<file path="config.mk">
export PLATFORM = ihp-sg13g2
export DESIGN_NAME = osd_ctrl_decode_flat
export DESIGN_NICKNAME = d
export VERILOG_FILES = /design/src/rtl/osd_pkg.sv /design/src/rtl/osd_ctrl_decode_if.sv /design/src/rtl/osd_pixel_counter.sv /design/src/rtl/osd_ctrl_decode.sv /design/src/flat_wrapper.sv
export SDC_FILE = /design/constraint.sdc
export NUM_CORES = 1
export LEC_CHECK = 0
export BUFFER_PORTS_ARGS = -buffer_cell sg13g2_buf_2
export CAP_MARGIN = 40
export CORE_MARGIN = 17
export CORE_UTILIZATION = 30
export CTS_CLUSTER_SIZE = 5
export DETAILED_ROUTE_END_ITERATION = 8
export GPL_TIMING_DRIVEN = 0
export PLACE_DENSITY = 0.53
export SLEW_MARGIN = 20
export SYNTH_ARGS = -nofsm -noshare
export SYNTH_HDL_FRONTEND = slang
export SYNTH_SLANG_ARGS = --single-unit
</file>
<file path="constraint.sdc">
create_clock -name clk -period 1.55 [get_ports clk]
set_input_delay 0.31 -clock clk [delete_from_list [all_inputs] [get_ports clk]]
set_output_delay 0.31 -clock clk [all_outputs]
set_load 0.01 [all_outputs]
</file>
<file path="src/rtl/osd_pkg.sv">
// ---------------------------------------------------------------------------
// osd_pkg
// Shared definitions for the OSD control/video packet decoder:
//   - state_t       : one-hot parser states (IDLE, CTRL, VIDEO, DROP)
//   - PKT_VIDEO     : Avalon-ST Video packet type of a video packet
//   - PKT_CTRL      : Avalon-ST Video packet type of a control packet
//   - CTRL_NIBBLES  : number of payload nibbles in a control packet
//   - ctrl_beats()  : payload beats needed to carry CTRL_NIBBLES at a plane count
// ---------------------------------------------------------------------------
package osd_pkg;

  typedef enum logic [3:0] {
    ST_IDLE  = 4'b0001,
    ST_CTRL  = 4'b0010,
    ST_VIDEO = 4'b0100,
    ST_DROP  = 4'b1000
  } state_t;

  localparam logic [3:0] PKT_VIDEO    = 4'h0;
  localparam logic [3:0] PKT_CTRL     = 4'hF;
  localparam int         CTRL_NIBBLES = 9;

  // One nibble per plane per beat, so the payload length is a ceiling division.
  function automatic int ctrl_beats(input int planes);
    return (CTRL_NIBBLES + planes - 1) / planes;
  endfunction

endpackage

</file>
<file path="src/rtl/osd_ctrl_decode_if.sv">
// ---------------------------------------------------------------------------
// osd_ctrl_decode_if
// Avalon-ST streaming link (data/valid/SOP/EOP forward, ready backward).
//   master modport : drives data, valid, startofpacket, endofpacket; reads ready
//   slave  modport : reads data, valid, startofpacket, endofpacket; drives ready
// Parameter DATA_WIDTH sets the beat width.
// ---------------------------------------------------------------------------
interface osd_ctrl_decode_if #(
  parameter int DATA_WIDTH = 24
);
  logic [DATA_WIDTH-1:0] data;
  logic                  valid;
  logic                  startofpacket;
  logic                  endofpacket;
  logic                  ready;

  modport master (
    output data, valid, startofpacket, endofpacket,
    input  ready
  );

  modport slave (
    input  data, valid, startofpacket, endofpacket,
    output ready
  );
endinterface

</file>
<file path="src/rtl/osd_pixel_counter.sv">
// ---------------------------------------------------------------------------
// osd_pixel_counter
// x/y coordinate counters for the pixel currently presented downstream.
//   clk, rst_n : clock, asynchronous active-low reset
//   i_step     : a pixel was transferred this cycle
//   i_clear    : a video header was accepted; restart at 0/0 (wins over step)
//   i_width    : frame width used to wrap x
//   o_x, o_y   : coordinates of the current pixel
// A zero width has no wrap point, so x saturates instead of wrapping.
// ---------------------------------------------------------------------------
module osd_pixel_counter (
  input  logic        clk,
  input  logic        rst_n,
  input  logic        i_step,
  input  logic        i_clear,
  input  logic [15:0] i_width,
  output logic [15:0] o_x,
  output logic [15:0] o_y
);
  logic [15:0] r_x;
  logic [15:0] r_y;
  logic [15:0] w_x_last;

  assign w_x_last = i_width - 16'd1;

  always_ff @(posedge clk or negedge rst_n) begin
    if (!rst_n) begin
      r_x <= '0;
      r_y <= '0;
    end else if (i_clear) begin
      r_x <= '0;
      r_y <= '0;
    end else if (i_step) begin
      if (i_width == 16'd0) begin
        if (r_x != 16'hFFFF) r_x <= r_x + 16'd1;
      end else if (r_x == w_x_last) begin
        r_x <= '0;
        r_y <= r_y + 16'd1;
      end else begin
        r_x <= r_x + 16'd1;
      end
    end
  end

  assign o_x = r_x;
  assign o_y = r_y;
endmodule

</file>
<file path="src/rtl/osd_ctrl_decode.sv">
// ---------------------------------------------------------------------------
// osd_ctrl_decode
// Avalon-ST Video packet parser in front of the OSD generator. Latches
// width/height/interlace from control packets, drops user packets, strips all
// headers and passes video pixels through with zero latency plus x/y coords.
//   clk, rst_n         : clock, asynchronous active-low reset
//   din   (slave)      : input packet stream
//   dout  (master)     : video pixel stream (SOP = first pixel, EOP = last)
//   video_width/height : latched frame size (16b each)
//   video_interlaced   : latched interlace nibble
//   ctrl_update        : 1-cycle pulse after new control values are latched
//   pixel_x, pixel_y   : coordinates of the current dout beat
//   frame_error        : only with OSD_FRAME_CHECK_EN defined; pulses after a
//                        video EOP at the wrong coordinates or an abandoned frame
// Optional feature macro: OSD_FRAME_CHECK_EN.
// ---------------------------------------------------------------------------
module osd_ctrl_decode
  import osd_pkg::*;
#(
  parameter int DATA_WIDTH  = 24,
  parameter int DATA_BITS   = 8,
  parameter int DATA_PLANES = 3
) (
  input  logic               clk,
  input  logic               rst_n,
  osd_ctrl_decode_if.slave   din,
  osd_ctrl_decode_if.master  dout,
  output logic [15:0]        video_width,
  output logic [15:0]        video_height,
  output logic [3:0]         video_interlaced,
  output logic               ctrl_update,
  output logic [15:0]        pixel_x,
  output logic [15:0]        pixel_y
`ifdef OSD_FRAME_CHECK_EN
  ,
  output logic               frame_error
`endif
);
  localparam int CTRL_BEATS = ctrl_beats(DATA_PLANES);
  localparam int SHADOW_W   = 4 * CTRL_NIBBLES;

  state_t                r_state;
  state_t                w_state_next;
  logic                  r_run;          // low only while in reset; gates din.ready
  logic                  r_first;        // next pixel is the first of the frame
  logic                  r_ctrl_update;
  logic [3:0]            r_beat_cnt;     // control payload beats seen so far
  logic [SHADOW_W-1:0]   r_shadow;       // {width, height, interlaced}
  logic [SHADOW_W-1:0]   w_shadow_next;
  logic [15:0]           r_width;
  logic [15:0]           r_height;
  logic [3:0]            r_interlaced;
  logic [DATA_WIDTH-1:0] w_pix_data;
  logic [3:0]            w_type;
  logic                  w_din_ready;
  logic                  w_xfer;
  logic                  w_sop_xfer;
  logic                  w_hdr_video;
  logic                  w_pix_valid;
  logic                  w_pix_xfer;
  logic                  w_ctrl_beat;
  logic                  w_ctrl_done;
  logic                  w_commit;

  // In VIDEO the input is throttled directly by the downstream sink.
  assign w_din_ready = (r_state == ST_VIDEO) ? dout.ready : r_run;
  assign din.ready   = w_din_ready;

  assign w_xfer      = din.valid & w_din_ready;
  assign w_sop_xfer  = w_xfer & din.startofpacket;
  assign w_type      = din.data[3:0];
  assign w_hdr_video = w_sop_xfer & (w_type == PKT_VIDEO);
  // An SOP seen in VIDEO is a new header, never a pixel.
  assign w_pix_valid = (r_state == ST_VIDEO) & din.valid & ~din.startofpacket;
  assign w_pix_xfer  = w_pix_valid & dout.ready;
  assign w_pix_data  = din.data;

  assign w_ctrl_beat = (r_state == ST_CTRL) & w_xfer & ~din.startofpacket;
  assign w_ctrl_done = ({1'b0, r_beat_cnt} + 5'd1) >= 5'(CTRL_BEATS);
  assign w_commit    = w_ctrl_beat & din.endofpacket & w_ctrl_done;

  // Nibble gi arrives in payload beat gi/PLANES on plane gi%PLANES; the merged
  // view lets the EOP beat's own nibbles be committed at the same edge.
  genvar gi;
  generate
    for (gi = 0; gi < CTRL_NIBBLES; gi++) begin : g_nibble
      localparam int BEAT = gi / DATA_PLANES;
      localparam int LSB  = (gi % DATA_PLANES) * DATA_BITS;
      localparam int POS  = (CTRL_NIBBLES - 1 - gi) * 4;
      assign w_shadow_next[POS +: 4] =
        (w_ctrl_beat && (r_beat_cnt == 4'(BEAT))) ? din.data[LSB +: 4]
                                                  : r_shadow[POS +: 4];
    end
  endgenerate

  always_ff @(posedge clk or negedge rst_n) begin
    if (!rst_n) r_state <= ST_IDLE;
    else        r_state <= w_state_next;
  end

  always_comb begin
    w_state_next       = r_state;
    dout.data          = '0;
    dout.valid         = 1'b0;
    dout.startofpacket = 1'b0;
    dout.endofpacket   = 1'b0;
    case (r_state)
      ST_CTRL, ST_DROP: begin
        if (w_xfer && din.endofpacket) w_state_next = ST_IDLE;
      end
      ST_VIDEO: begin
        dout.data          = w_pix_data;
        dout.valid         = w_pix_valid;
        dout.startofpacket = w_pix_valid & r_first;
        dout.endofpacket   = w_pix_valid & din.endofpacket;
        if (w_pix_xfer && din.endofpacket) w_state_next = ST_IDLE;
      end
      default: ;
    endcase
    // Any accepted SOP restarts parsing, abandoning whatever was in flight.
    if (w_sop_xfer) begin
      if (din.endofpacket)          w_state_next = ST_IDLE;
      else if (w_type == PKT_CTRL)  w_state_next = ST_CTRL;
      else if (w_type == PKT_VIDEO) w_state_next = ST_VIDEO;
      else                          w_state_next = ST_DROP;
    end
  end

  always_ff @(posedge clk or negedge rst_n) begin
    if (!rst_n) begin
      r_run         <= 1'b0;
      r_first       <= 1'b0;
      r_ctrl_update <= 1'b0;
      r_beat_cnt    <= '0;
      r_shadow      <= '0;
      r_width       <= '0;
      r_height      <= '0;
      r_interlaced  <= '0;
    end else begin
      r_run         <= 1'b1;
      r_ctrl_update <= w_commit;
      if (w_hdr_video)     r_first <= 1'b1;
      else if (w_pix_xfer) r_first <= 1'b0;
      if (w_sop_xfer) begin
        r_beat_cnt <= '0;
      end else if (w_ctrl_beat && (r_beat_cnt < 4'(CTRL_BEATS))) begin
        r_beat_cnt <= r_beat_cnt + 4'd1;
        r_shadow   <= w_shadow_next;
      end
      if (w_commit) {r_width, r_height, r_interlaced} <= w_shadow_next;
    end
  end

  osd_pixel_counter u_pixel_counter (
    .clk     (clk),
    .rst_n   (rst_n),
    .i_step  (w_pix_xfer),
    .i_clear (w_hdr_video),
    .i_width (r_width),
    .o_x     (pixel_x),
    .o_y     (pixel_y)
  );

`ifdef OSD_FRAME_CHECK_EN
  logic        r_frame_error;
  logic [15:0] w_x_last;
  logic [15:0] w_y_last;

  assign w_x_last = r_width - 16'd1;
  assign w_y_last = r_height - 16'd1;

  always_ff @(posedge clk or negedge rst_n) begin
    if (!rst_n) begin
      r_frame_error <= 1'b0;
    end else begin
      r_frame_error <= (w_pix_xfer & din.endofpacket &
                        ((pixel_x != w_x_last) | (pixel_y != w_y_last))) |
                       ((r_state == ST_VIDEO) & w_sop_xfer);
    end
  end

  assign frame_error = r_frame_error;
`endif

  assign video_width      = r_width;
  assign video_height     = r_height;
  assign video_interlaced = r_interlaced;
  assign ctrl_update      = r_ctrl_update;
endmodule

</file>
<file path="src/flat_wrapper.sv">
// flat-port wrapper written by rule: the top's interface ports become plain ports
module osd_ctrl_decode_flat import osd_pkg::*;
#(
  parameter int DATA_WIDTH  = 24,
  parameter int DATA_BITS   = 8,
  parameter int DATA_PLANES = 3
)
  (clk, rst_n, video_width, video_height, video_interlaced, ctrl_update, pixel_x, pixel_y, din_data, din_valid, din_startofpacket, din_endofpacket, din_ready, dout_data, dout_valid, dout_startofpacket, dout_endofpacket, dout_ready);
  osd_ctrl_decode_if #(.DATA_WIDTH(DATA_WIDTH)) din_i ();
  osd_ctrl_decode_if #(.DATA_WIDTH(DATA_WIDTH)) dout_i ();
  input  logic clk;
  input  logic rst_n;
  output logic [15:0] video_width;
  output logic [15:0] video_height;
  output logic [3:0] video_interlaced;
  output logic ctrl_update;
  output logic [15:0] pixel_x;
  output logic [15:0] pixel_y;
  input wire logic [$bits(din_i.data)-1:0] din_data;
  input wire logic [$bits(din_i.valid)-1:0] din_valid;
  input wire logic [$bits(din_i.startofpacket)-1:0] din_startofpacket;
  input wire logic [$bits(din_i.endofpacket)-1:0] din_endofpacket;
  output wire logic [$bits(din_i.ready)-1:0] din_ready;
  output wire logic [$bits(dout_i.data)-1:0] dout_data;
  output wire logic [$bits(dout_i.valid)-1:0] dout_valid;
  output wire logic [$bits(dout_i.startofpacket)-1:0] dout_startofpacket;
  output wire logic [$bits(dout_i.endofpacket)-1:0] dout_endofpacket;
  input wire logic [$bits(dout_i.ready)-1:0] dout_ready;
  assign din_i.data = din_data;
  assign din_i.valid = din_valid;
  assign din_i.startofpacket = din_startofpacket;
  assign din_i.endofpacket = din_endofpacket;
  assign din_ready = din_i.ready;
  assign dout_data = dout_i.data;
  assign dout_valid = dout_i.valid;
  assign dout_startofpacket = dout_i.startofpacket;
  assign dout_endofpacket = dout_i.endofpacket;
  assign dout_i.ready = dout_ready;
  osd_ctrl_decode #(.DATA_WIDTH(DATA_WIDTH), .DATA_BITS(DATA_BITS), .DATA_PLANES(DATA_PLANES)) u_core (.clk(clk), .rst_n(rst_n), .din(din_i), .dout(dout_i), .video_width(video_width), .video_height(video_height), .video_interlaced(video_interlaced), .ctrl_update(ctrl_update), .pixel_x(pixel_x), .pixel_y(pixel_y));
endmodule
</file>
==> results.sh, run 1 <==
export IMPL_slew_viol_final=0
export IMPL_switching_share_pct=16.1
export IMPL_core_sq_um=35000
export IMPL_insertion_delay_ps=370
export IMPL_tightest_slew_ps=399
export IMPL_pwr_share_comb_pct=3.6
export IMPL_n_antenna_cell=0
export IMPL_hp_class="input port to flop"
export IMPL_grt_util_all_layers_pct=6.82
export IMPL_total_power_uw=8740
export IMPL_setup_violations_final=59
export IMPL_rows=49
export IMPL_numCtsBuffers=49
export IMPL_worst_ep_arrival_time_ps=1940
export IMPL_die_x_um=224
export IMPL_final_area_sq_um=15600
export IMPL_crit_path_end_kind="flop"
export IMPL_dpl_cell_count=704
export IMPL_io_pins=127
export IMPL_crit_fanout=8
export IMPL_cts_tree="done"
export IMPL_clk_pin_slew_ps=20
export IMPL_vias_per_cell=5.81
export IMPL_antenna_found_initial=0
export IMPL_status="complete, but fails checks"
export IMPL_slew_headroom_pct=84.1
export IMPL_power_frac_clock_pct=49.1
export IMPL_fin_crit_ps=1690
export IMPL_skew_ps=6.79
export IMPL_seq_area_frac_synth_pct=52.1
export IMPL_drt_pre_antenna_iters=4
export IMPL_postPlaceCellArea_sq_um=12300
export IMPL_grt_overflow=0
export IMPL_pwr_share_seq_pct=47.3
export IMPL_syn_area_sq_um=10800
export IMPL_grt_max_degree=17
export IMPL_drv_fanout=1
export IMPL_cts_sinks=115
export IMPL_syn_to_final_growth_pct=44.2
export IMPL_io_buffers=126
export IMPL_synth_top_area_cell="dfrbpq_1"
export IMPL_place_hpwl_um=18400
export IMPL_hold_buffers=0
export IMPL_fin_crit_sh_pct=109
export IMPL_yosysWarnings=1
export IMPL_crit_type="flop to flop"
export IMPL_die_area_sq_um=50100
export IMPL_whs_ps=185
export IMPL_drt_iter0_drc=194
export IMPL_layout_setup_ws_ps=-143
export IMPL_grt_pass1_wl_um=38900
export IMPL_startpoint_type="flop"
export IMPL_drc=0
export IMPL_powerDensity_nw_per_um2=561
export IMPL_finalNonFillerCells=870
export IMPL_synth_nets=568
export IMPL_maxCapViolCount=0
export IMPL_ys_seq_elements=115
export IMPL_layout_drive_gt1_share_pct=36.9
export IMPL_ant_nets=0
export IMPL_wirelength_um=25700
export IMPL_wl_per_cell_um=29.6
export IMPL_nWellTaps=0
export IMPL_rsz0062_at_grt="yes"
export IMPL_ys_flop_type="dfrbpq_1"
export IMPL_htree_num_levels=5
export IMPL_synth_top_area_share_pct=52.1
export IMPL_leakagePower_uw=1.35
export IMPL_max_freq_mhz=591
export IMPL_internal_power_uw=7330
export IMPL_hold_violations=0
export IMPL_via_count=5054
export IMPL_p_switching_uw=1410
export IMPL_cts_path_max_buffers=3
export IMPL_setup_tns_ps=-3040
export IMPL_avgSynthCellArea_sq_um=20.1
export IMPL_syn_inst=538
export IMPL_critical_path_required_ps=1800
export IMPL_die_h_um=224
export IMPL_fillers=2045
export IMPL_finalNetCount=888
export IMPL_yosys_top_cells_area="dfrbpq_1, mux2_1, nor3_2"
export IMPL_start_util_pct=30.9
export IMPL_grt_pass1_vias=5345
export IMPL_finalWeightedCongestion=0.560
export IMPL_clock_root_buffer="buf_8"
export IMPL_yosysUniqueCellTypes=36
export IMPL_irDropWorstVdd_mv=9.76
export IMPL_violations="fanout limit, setup timing"
[worst max-delay path: stages, from the launching register on]
cell      delay (ps)
dfrbpq_2         190
or3_1            170
buf_8             90
o21ai_1           80
nand4_1          100
a221oi_1         160
buf_2            130
nand4_1          110
buf_4            120
buf_16            80
buf_16            80
nor3_2           100
mux2_1           180
[state kept, by name, summed over array words and instances (netlist names)]
register and flops:
u_core.ctrl_update 1, u_core.r_beat_cnt 4, u_core.r_first 1, u_core.r_run 1, u_core.r_shadow 36, u_core.r_state 4, u_core.u_pixel_counter.o_x 16, u_core.u_pixel_counter.o_y 16
u_core.video_height 16, u_core.video_interlaced 4, u_core.video_width 16
[final cells by class]
type / count / area, sq um / share of cell area [%]
plain buffers: 32 / 548 / 3.52
clock buffers: 50 / 1510 / 9.70
clock inverters: 13 / 70.8 / 0.454
inverters: 18 / 98.0 / 0.629
multi-input cells: 366 / 4820 / 30.9
flip-flops and latches: 115 / 5680 / 36.5
tie cells: 1 / 7.26 / 0.0466
repair buffers: 275 / 2850 / 18.3
[cell families (layout without fill, tap and decap cells)]
| kind of cell | count (synthesis) | count (layout) | share of synthesized area [%] |
|---|---|---|---|
| xor+xnor | 29 | 29 | 3.89 |
| mux | 88 | 88 | 14.8 |
| compound gates | 28 | 28 | 2.89 |
| buf+inv | 56 | 388 | 4.83 |
| other cells | 1 | 1 | 0.0671 |
| flops | 115 | 115 | 52.1 |
| simple gates | 221 | 221 | 21.4 |
[placed cells by master (no fill, tap or decap), types with 6 or more instances in the layout]
master and instances:
a21o_1 8, and2_1 36, buf_1 118, buf_16 29, buf_2 147, buf_4 9
buf_8 54, dfrbpq_1 88, dfrbpq_2 27, inv_1 31, mux2_1 88, nand2_1 18
nand3_1 10, nand4_1 10, nor2_1 28, nor2b_1 16, nor3_1 10, nor3_2 34
nor4_1 6, nor4_2 13, o21ai_1 6, or3_1 9, xnor2_1 24
[Yosys cell counts, types with 6 or more instances]
master      n
nand4_1    10
xnor2_1    24
mux2_1     88
and2_1     36
nor3_1     21
o21ai_1     6
nor4_2      6
a21o_1      8
inv_1      18
a21oi_1     6
nor2_1     30
buf_2       8
buf_1      19
nor2b_1    16
nand3_1    10
buf_8       6
nor3_2     23
nor4_1     13
or3_1       9
nand2_1    18
dfrbpq_1  115
[layer usage]
layer,wire (um),vias to the layer above,global-route usage [%]
Metal2,14200,2358,17.0
Metal1,-,2624,-
Metal3,11100,72,10.8
Metal4,459,0,0.174
Metal5,0,-,0
[power groups by stage]
stage | registers (uW) | logic (uW) | clock network (uW)
2_1_floorplan | 4160 | 107 | 0
3_3_place_gp | 4170 | 241 | 0
3_5_place_dp | 4160 | 263 | 0
4_1_cts | 4150 | 272 | 4330
5_1_grt | 4140 | 350 | 4500
6_report | 4140 | 313 | 4290
[worst paths after layout]
kind,depth (start not counted),to,from,slack (ps)
worst max-delay path,12,u_core.u_pixel_counter.o_y[13]$_DFFE_PN0P_,u_core.video_width[0]$_DFFE_PN0P_,-140
worst min-delay path,2,u_core.r_shadow[15]$_DFFE_PN0P_,din_data[19],180
worst min register to register,1,u_core.r_beat_cnt[3]$_DFFE_PN0P_,u_core.r_beat_cnt[3]$_DFFE_PN0P_,300
worst max register to register,12,u_core.u_pixel_counter.o_y[13]$_DFFE_PN0P_,u_core.video_width[0]$_DFFE_PN0P_,-140
max in group asynchronous,5,u_core.video_interlaced[0]$_DFFE_PN0P_,rst_n,540
min in group asynchronous,3,u_core.video_interlaced[3]$_DFFE_PN0P_,rst_n,440
[per-stage QoR]
stage / setup WS, ps / util [%]
2_1_floorplan: -21.9 / -
3_3_place_gp: -439 / 34.4
3_5_place_dp: -543 / 35.2
4_1_cts: -131 / 43.1
5_1_grt: -235 / 44.5
6_report: -143 / 44.5
[timing repair]
item                                    4_1_cts  5_1_grt
cloned                                        0        0
setup buffers                                86       37
hold endpoints to repair                      0        0
endpoints found under the setup margin      112      105
pin swaps                                    66       27
gates resized for setup                     103       40
Note: power is estimated with default switching activity, not from simulation.
==> run 2, diff against run 1 <==
--- a/config.mk
+++ b/config.mk
@@ -13,6 +13,7 @@
 export DETAILED_ROUTE_END_ITERATION = 8
 export GPL_TIMING_DRIVEN = 0
 export PLACE_DENSITY = 0.53
+export SKIP_LAST_GASP = 1
 export SLEW_MARGIN = 20
 export SYNTH_ARGS = -nofsm -noshare
 export SYNTH_HDL_FRONTEND = slang
==> results.sh, run 2 (synthesized netlist as in run 1, its figures left out) <==
export IMPL_layout_setup_ws_ps=-143
export IMPL_fin_crit_sh_pct=109
export IMPL_wirelength_um=25800
export IMPL_max_freq_mhz=591
export IMPL_crit_start="u_core.video_width[0]$_DFFE_PN0P_"
export IMPL_setup_tns_ps=-3210
export IMPL_die_x_um=224
export IMPL_hold_violations=0
export IMPL_drc=0
export IMPL_grt_pass1_vias=5339
export IMPL_slew_viol_final=0
export IMPL_seqCellArea_sq_um=5680
export IMPL_htree_num_levels=5
export IMPL_antenna_found_initial=0
export IMPL_die_area_sq_um=50100
export IMPL_cpMaxStageDelayCell="dfrbpq_2"
export IMPL_crit_fanout=8
export IMPL_leakagePower_uw=1.35
export IMPL_multi_input_area_sq_um=4810
export IMPL_clk_pin_slew_ps=20
export IMPL_syn_to_final_growth_pct=44.1
export IMPL_min_delay_start="din_data[19]"
export IMPL_total_power_uw=8730
export IMPL_numCtsBuffers=49
export IMPL_skew_ps=6.77
export IMPL_powerDensity_nw_per_um2=561
export IMPL_top_register="u_core.r_shadow"
export IMPL_place_hpwl_um=18400
export IMPL_final_common_cell="buf_2"
export IMPL_maxCapViolCount=0
export IMPL_core_sq_um=35000
export IMPL_crit_chain="or3_1, buf_8, o21ai_1, nand4_1, a221oi_1, buf_2, nand4_1, buf_4, buf_16, buf_16, nor3_2, mux2_1"
export IMPL_pre_cts_ws_ps=-543
export IMPL_worst_ep_arrival_time_ps=1940
export IMPL_cts_path_max_buffers=3
export IMPL_wl_metal3_um=11100
export IMPL_start_util_pct=30.9
export IMPL_drt_iter0_drc=210
export IMPL_via_count=5066
export IMPL_grt_max_degree=17
export IMPL_ant_nets=0
export IMPL_irDropWorstVdd_mv=9.75
export IMPL_insertion_delay_ps=370
export IMPL_layout_common_cells="buf_2, buf_1, mux2_1, dfrbpq_1, buf_8"
export IMPL_violations="fanout limit, setup timing"
export IMPL_n_antenna_cell=0
export IMPL_die_h_um=224
export IMPL_cts_sinks=115
export IMPL_rows=49
export IMPL_drv_fanout=1
export IMPL_cpPeakStageDelay_ps=190
export IMPL_r2r_start="u_core.video_width[0]$_DFFE_PN0P_"
export IMPL_layout_drive_gt1_share_pct=36.3
export IMPL_clock_root_buffer="buf_8"
export IMPL_fin_crit_ps=1690
export IMPL_finalWeightedCongestion=0.560
export IMPL_startpoint_type="flop"
export IMPL_fillers=2054
export IMPL_drt_pre_antenna_iters=4
export IMPL_crit_path_end_kind="flop"
export IMPL_finalNetCount=891
export IMPL_largest_register_ffs=36
export IMPL_grt_util_all_layers_pct=6.82
export IMPL_tightest_slew_ps=413
export IMPL_crit_type="flop to flop"
export IMPL_setup_violations_final=56
export IMPL_r2r_slack_ps=-140
export IMPL_cts_tree="done"
export IMPL_whs_ps=187
export IMPL_nWellTaps=0
export IMPL_wl_metal2_um=14300
export IMPL_io_buffers=126
export IMPL_critical_path_required_ps=1800
export IMPL_wl_metal4_um=393
export IMPL_wl_per_cell_um=29.6
export IMPL_hold_buffers=0
export IMPL_io_pins=127
export IMPL_hp_class="input port to flop"
export IMPL_vias_per_cell=5.80
export IMPL_slew_headroom_pct=83.5
export IMPL_grt_overflow=0
export IMPL_rsz0062_at_grt="yes"
export IMPL_status="complete, but fails checks"
export IMPL_grt_pass1_wl_um=38900
==> run 2: cell count changes in the layout (fill, tap and decap cells not counted), sizes merged <==
cell | previous run | this run
buf | 357 | 360
==> run 2: metal layers <==
layer   global-route usage (%)  share of wire, %  up-vias
Metal5                       0                 0        -
Metal4                   0.174               1.5        0
Metal3                    10.8                43       69
Metal2                    16.9                55     2366
Metal1                       -                 -     2631
==> run 2: worst paths after layout <==
kind / to / cells past startpoint
worst min-delay path: u_core.r_shadow[15]$_DFFE_PN0P_ / 2
min in group asynchronous: u_core.video_interlaced[3]$_DFFE_PN0P_ / 3
worst max-delay path: u_core.u_pixel_counter.o_y[13]$_DFFE_PN0P_ / 12
worst min register to register: u_core.r_beat_cnt[3]$_DFFE_PN0P_ / 1
max in group asynchronous: u_core.video_interlaced[0]$_DFFE_PN0P_ / 5
worst max register to register: u_core.u_pixel_counter.o_y[13]$_DFFE_PN0P_ / 12
==> run 2: area by class of cell <==
type | instances | area share, %
Clock buffer | 50 | 9.71
Timing Repair Buffer | 278 | 18.3
Tie cell | 1 | 0.0466
Clock inverter | 13 | 0.454
Buffer | 32 | 3.52
Sequential cell | 115 | 36.5
Multi-Input combinational cell | 366 | 30.9
Inverter | 18 | 0.629
==> run 2: where the power goes <==
group | internal [uW] | switching (uW) | total [uW]
clock network | 3080 | 1200 | 4280
registers | 4110 | 32.8 | 4140
logic | 136 | 176 | 312
==> run 2: critical path, delay by kind of cell (launching register included) <==
family                 cells  cell delay, ps
AO/OA/AOI/OAI              2             240
multiplexers               1             180
buffers and inverters      5             500
flip-flops                 1             190
AND/OR/NAND/NOR            4             480
==> run 2: repair_timing <==
| item | 4_1_cts | 5_1_grt |
|---|---|---|
| pin swaps | 66 | 31 |
| setup buffers | 86 | 40 |
| endpoints found under the setup margin | 112 | 105 |
| gates resized for setup | 102 | 36 |
==> run 2: through the flow <==
step | cell area, sq um | cells | util (%)
floorplan | 10900 | 538 | -
finish | 15600 | 873 | 44.5
global route | 15600 | 873 | 44.5
CTS | 15100 | 845 | 43.1
detailed placement | 12300 | 704 | 35.2
global placement | 12000 | 664 | 34.4
==> run 3, diff against run 2 <==
--- a/config.mk
+++ b/config.mk
@@ -12,7 +12,7 @@
 export CTS_CLUSTER_SIZE = 5
 export DETAILED_ROUTE_END_ITERATION = 8
 export GPL_TIMING_DRIVEN = 0
-export PLACE_DENSITY = 0.53
+export RECOVER_POWER = 25
 export SKIP_LAST_GASP = 1
 export SLEW_MARGIN = 20
 export SYNTH_ARGS = -nofsm -noshare
==> results.sh, run 3 (synthesized netlist as in run 1, its figures left out) <==
export IMPL_drc=0
export IMPL_cts_tree="done"
export IMPL_tightest_slew_ps=374
export IMPL_grt_max_degree=17
export IMPL_via_count=4892
export IMPL_cts_path_max_buffers=3
export IMPL_wl_per_cell_um=30.7
export IMPL_skew_ps=4.95
export IMPL_clk_pin_slew_ps=20
export IMPL_place_hpwl_um=18300
export IMPL_crit_type="flop to flop"
export IMPL_clock_root_buffer="buf_8"
export IMPL_vias_per_cell=5.84
export IMPL_powerDensity_nw_per_um2=575
export IMPL_htree_num_levels=5
export IMPL_critical_path_required_ps=1800
export IMPL_cts_sinks=115
export IMPL_io_buffers=126
export IMPL_grt_pass1_wl_um=38500
export IMPL_seqCellArea_sq_um=5670
export IMPL_die_area_sq_um=50100
export IMPL_die_h_um=224
export IMPL_violations="fanout limit, setup timing"
export IMPL_setup_violations_final=41
export IMPL_antenna_found_initial=0
export IMPL_drt_iter0_drc=217
export IMPL_start_util_pct=30.9
export IMPL_final_util_pct=43.3
export IMPL_insertion_delay_ps=370
export IMPL_slew_viol_final=0
export IMPL_drv_fanout=1
export IMPL_cpMaxStageDelayCell="dfrbpq_2"
export IMPL_crit_start="u_core.video_width[7]$_DFFE_PN0P_"
export IMPL_slew_headroom_pct=85.1
export IMPL_irDropWorstVdd_mv=8.54
export IMPL_n_antenna_cell=0
export IMPL_r2r_slack_ps=-160
export IMPL_rr_endpoint="u_core.u_pixel_counter.o_y[13]$_DFFE_PN0P_"
export IMPL_finalWeightedCongestion=0.492
export IMPL_crit_top_cell="nor4_2"
export IMPL_grt_overflow=0
export IMPL_crit_fanout=8
export IMPL_die_x_um=224
export IMPL_critical_path_top_delay_family="simple AND/OR/NAND/NOR gates"
export IMPL_r2r_start="u_core.video_width[7]$_DFFE_PN0P_"
export IMPL_fin_crit_ps=1710
export IMPL_layout_drive_gt1_share_pct=35.4
export IMPL_ant_nets=0
export IMPL_startpoint_type="flop"
export IMPL_path_buf_inv=5
export IMPL_multi_input_area_sq_um=4740
export IMPL_worst_ep_arrival_time_ps=1960
export IMPL_layout_common_cells="buf_2, dfrbpq_1, buf_1"
export IMPL_layout_setup_ws_ps=-160
export IMPL_wirelength_um=25700
export IMPL_hp_class="input port to flop"
export IMPL_syn_to_final_growth_pct=40.3
export IMPL_hold_buffers=0
export IMPL_crit_cells=12
export IMPL_leakagePower_uw=1.37
export IMPL_core_sq_um=35000
export IMPL_maxCapViolCount=0
export IMPL_io_pins=127
export IMPL_drt_pre_antenna_iters=4
export IMPL_crit_path_end_kind="flop"
export IMPL_numCtsBuffers=49
export IMPL_cpPeakStageDelay_ps=190
export IMPL_nWellTaps=0
export IMPL_grt_util_all_layers_pct=6.75
export IMPL_fillers=2071
export IMPL_crit_end="u_core.u_pixel_counter.o_y[13]$_DFFE_PN0P_"
export IMPL_largest_register_ffs=36
export IMPL_hold_violations=0
export IMPL_grt_pass1_vias=5256
export IMPL_rsz0062_at_grt="yes"
export IMPL_status="complete, but fails checks"
export IMPL_finalNetCount=856
export IMPL_final_common_cell="buf_2"
export IMPL_rows=49
export IMPL_crit_chain="buf_8, nor4_2, nand3_1, buf_4, nor4_2, nor4_2, or3_1, buf_8, buf_16, buf_16, nor3_2, mux2_1"
export IMPL_reg2reg_depth=12
export IMPL_fin_crit_sh_pct=110
export IMPL_top_register="u_core.r_shadow"
export IMPL_pre_cts_ws_ps=-528
export IMPL_max_freq_mhz=585
[run 3: cell count changes in the layout (fill, tap and decap cells not counted), moves of 2 or more]
cell      delta
buf_1       -30
buf_2        -3
buf_4        -2
dfrbpq_1     +8
dfrbpq_2     -8
nand2_1      -2
nand2_2      +2
nor3_1       +4
nor3_2       -4
nor4_1       +4
nor4_2       -4
[run 3: final cells by class]
cell class              count  share of cell area [%]
clock buffers              49                    9.92
inverters                  18                   0.646
clock inverters            13                   0.467
plain buffers              30                    3.50
tie cells                   1                  0.0478
flip-flops and latches    115                    37.4
multi-input cells         366                    31.3
repair buffers            245                    16.8
[run 3: power by group]
group	switching, uW	internal, uW
clock network	1230	3080
logic	152	113
registers	42.3	4100
total	1430	7300
[run 3: through the flow]
stage                     TNS [ps]  power (uW)  hold slack (ps)  instances  cell area (sq um)
after global placement      -70110        4420              279        664              12000
after floorplan              -56.5        4270              269        538              10900
after global routing        -11000        8960              145        837              15200
final                        -3570        8730              181        837              15200
after CTS                    -3470        8750              156        817              14900
after detailed placement    -35950        4420              282        703              12300
[run 3: worst min path at each step]
stage                                     start                                to  slack (ps)  cells after the start
2_1_floorplan  u_core.r_beat_cnt[2]$_DFFE_PN0P_  u_core.r_beat_cnt[2]$_DFFE_PN0P_         270                      1
3_3_place_gp   u_core.r_beat_cnt[2]$_DFFE_PN0P_  u_core.r_beat_cnt[2]$_DFFE_PN0P_         280                      1
3_5_place_dp   u_core.r_beat_cnt[2]$_DFFE_PN0P_  u_core.r_beat_cnt[2]$_DFFE_PN0P_         280                      1
4_1_cts                            din_data[10]   u_core.r_shadow[30]$_DFFE_PN0P_         160                      2
5_1_grt                            din_data[10]   u_core.r_shadow[30]$_DFFE_PN0P_         140                      2
6_report                            din_data[8]   u_core.r_shadow[16]$_DFFE_PN0P_         180                      2
[run 3: what timing repair did]
| item | CTS | global route |
|---|---|---|
| setup buffers | 62 | 26 |
| pin swaps | 60 | 29 |
| setup endpoints to repair | 111 | 98 |
| resized for setup | 88 | 24 |
[run 3: routing by layer]
metal	track usage (%)	wire length, um	vias to the layer above	share of wire, %
Metal1	-	-	2564	-
Metal2	16.7	14100	2267	55
Metal3	10.9	11400	59	44
Metal4	0	238	2	0.92
Metal5	0	7	-	0.027
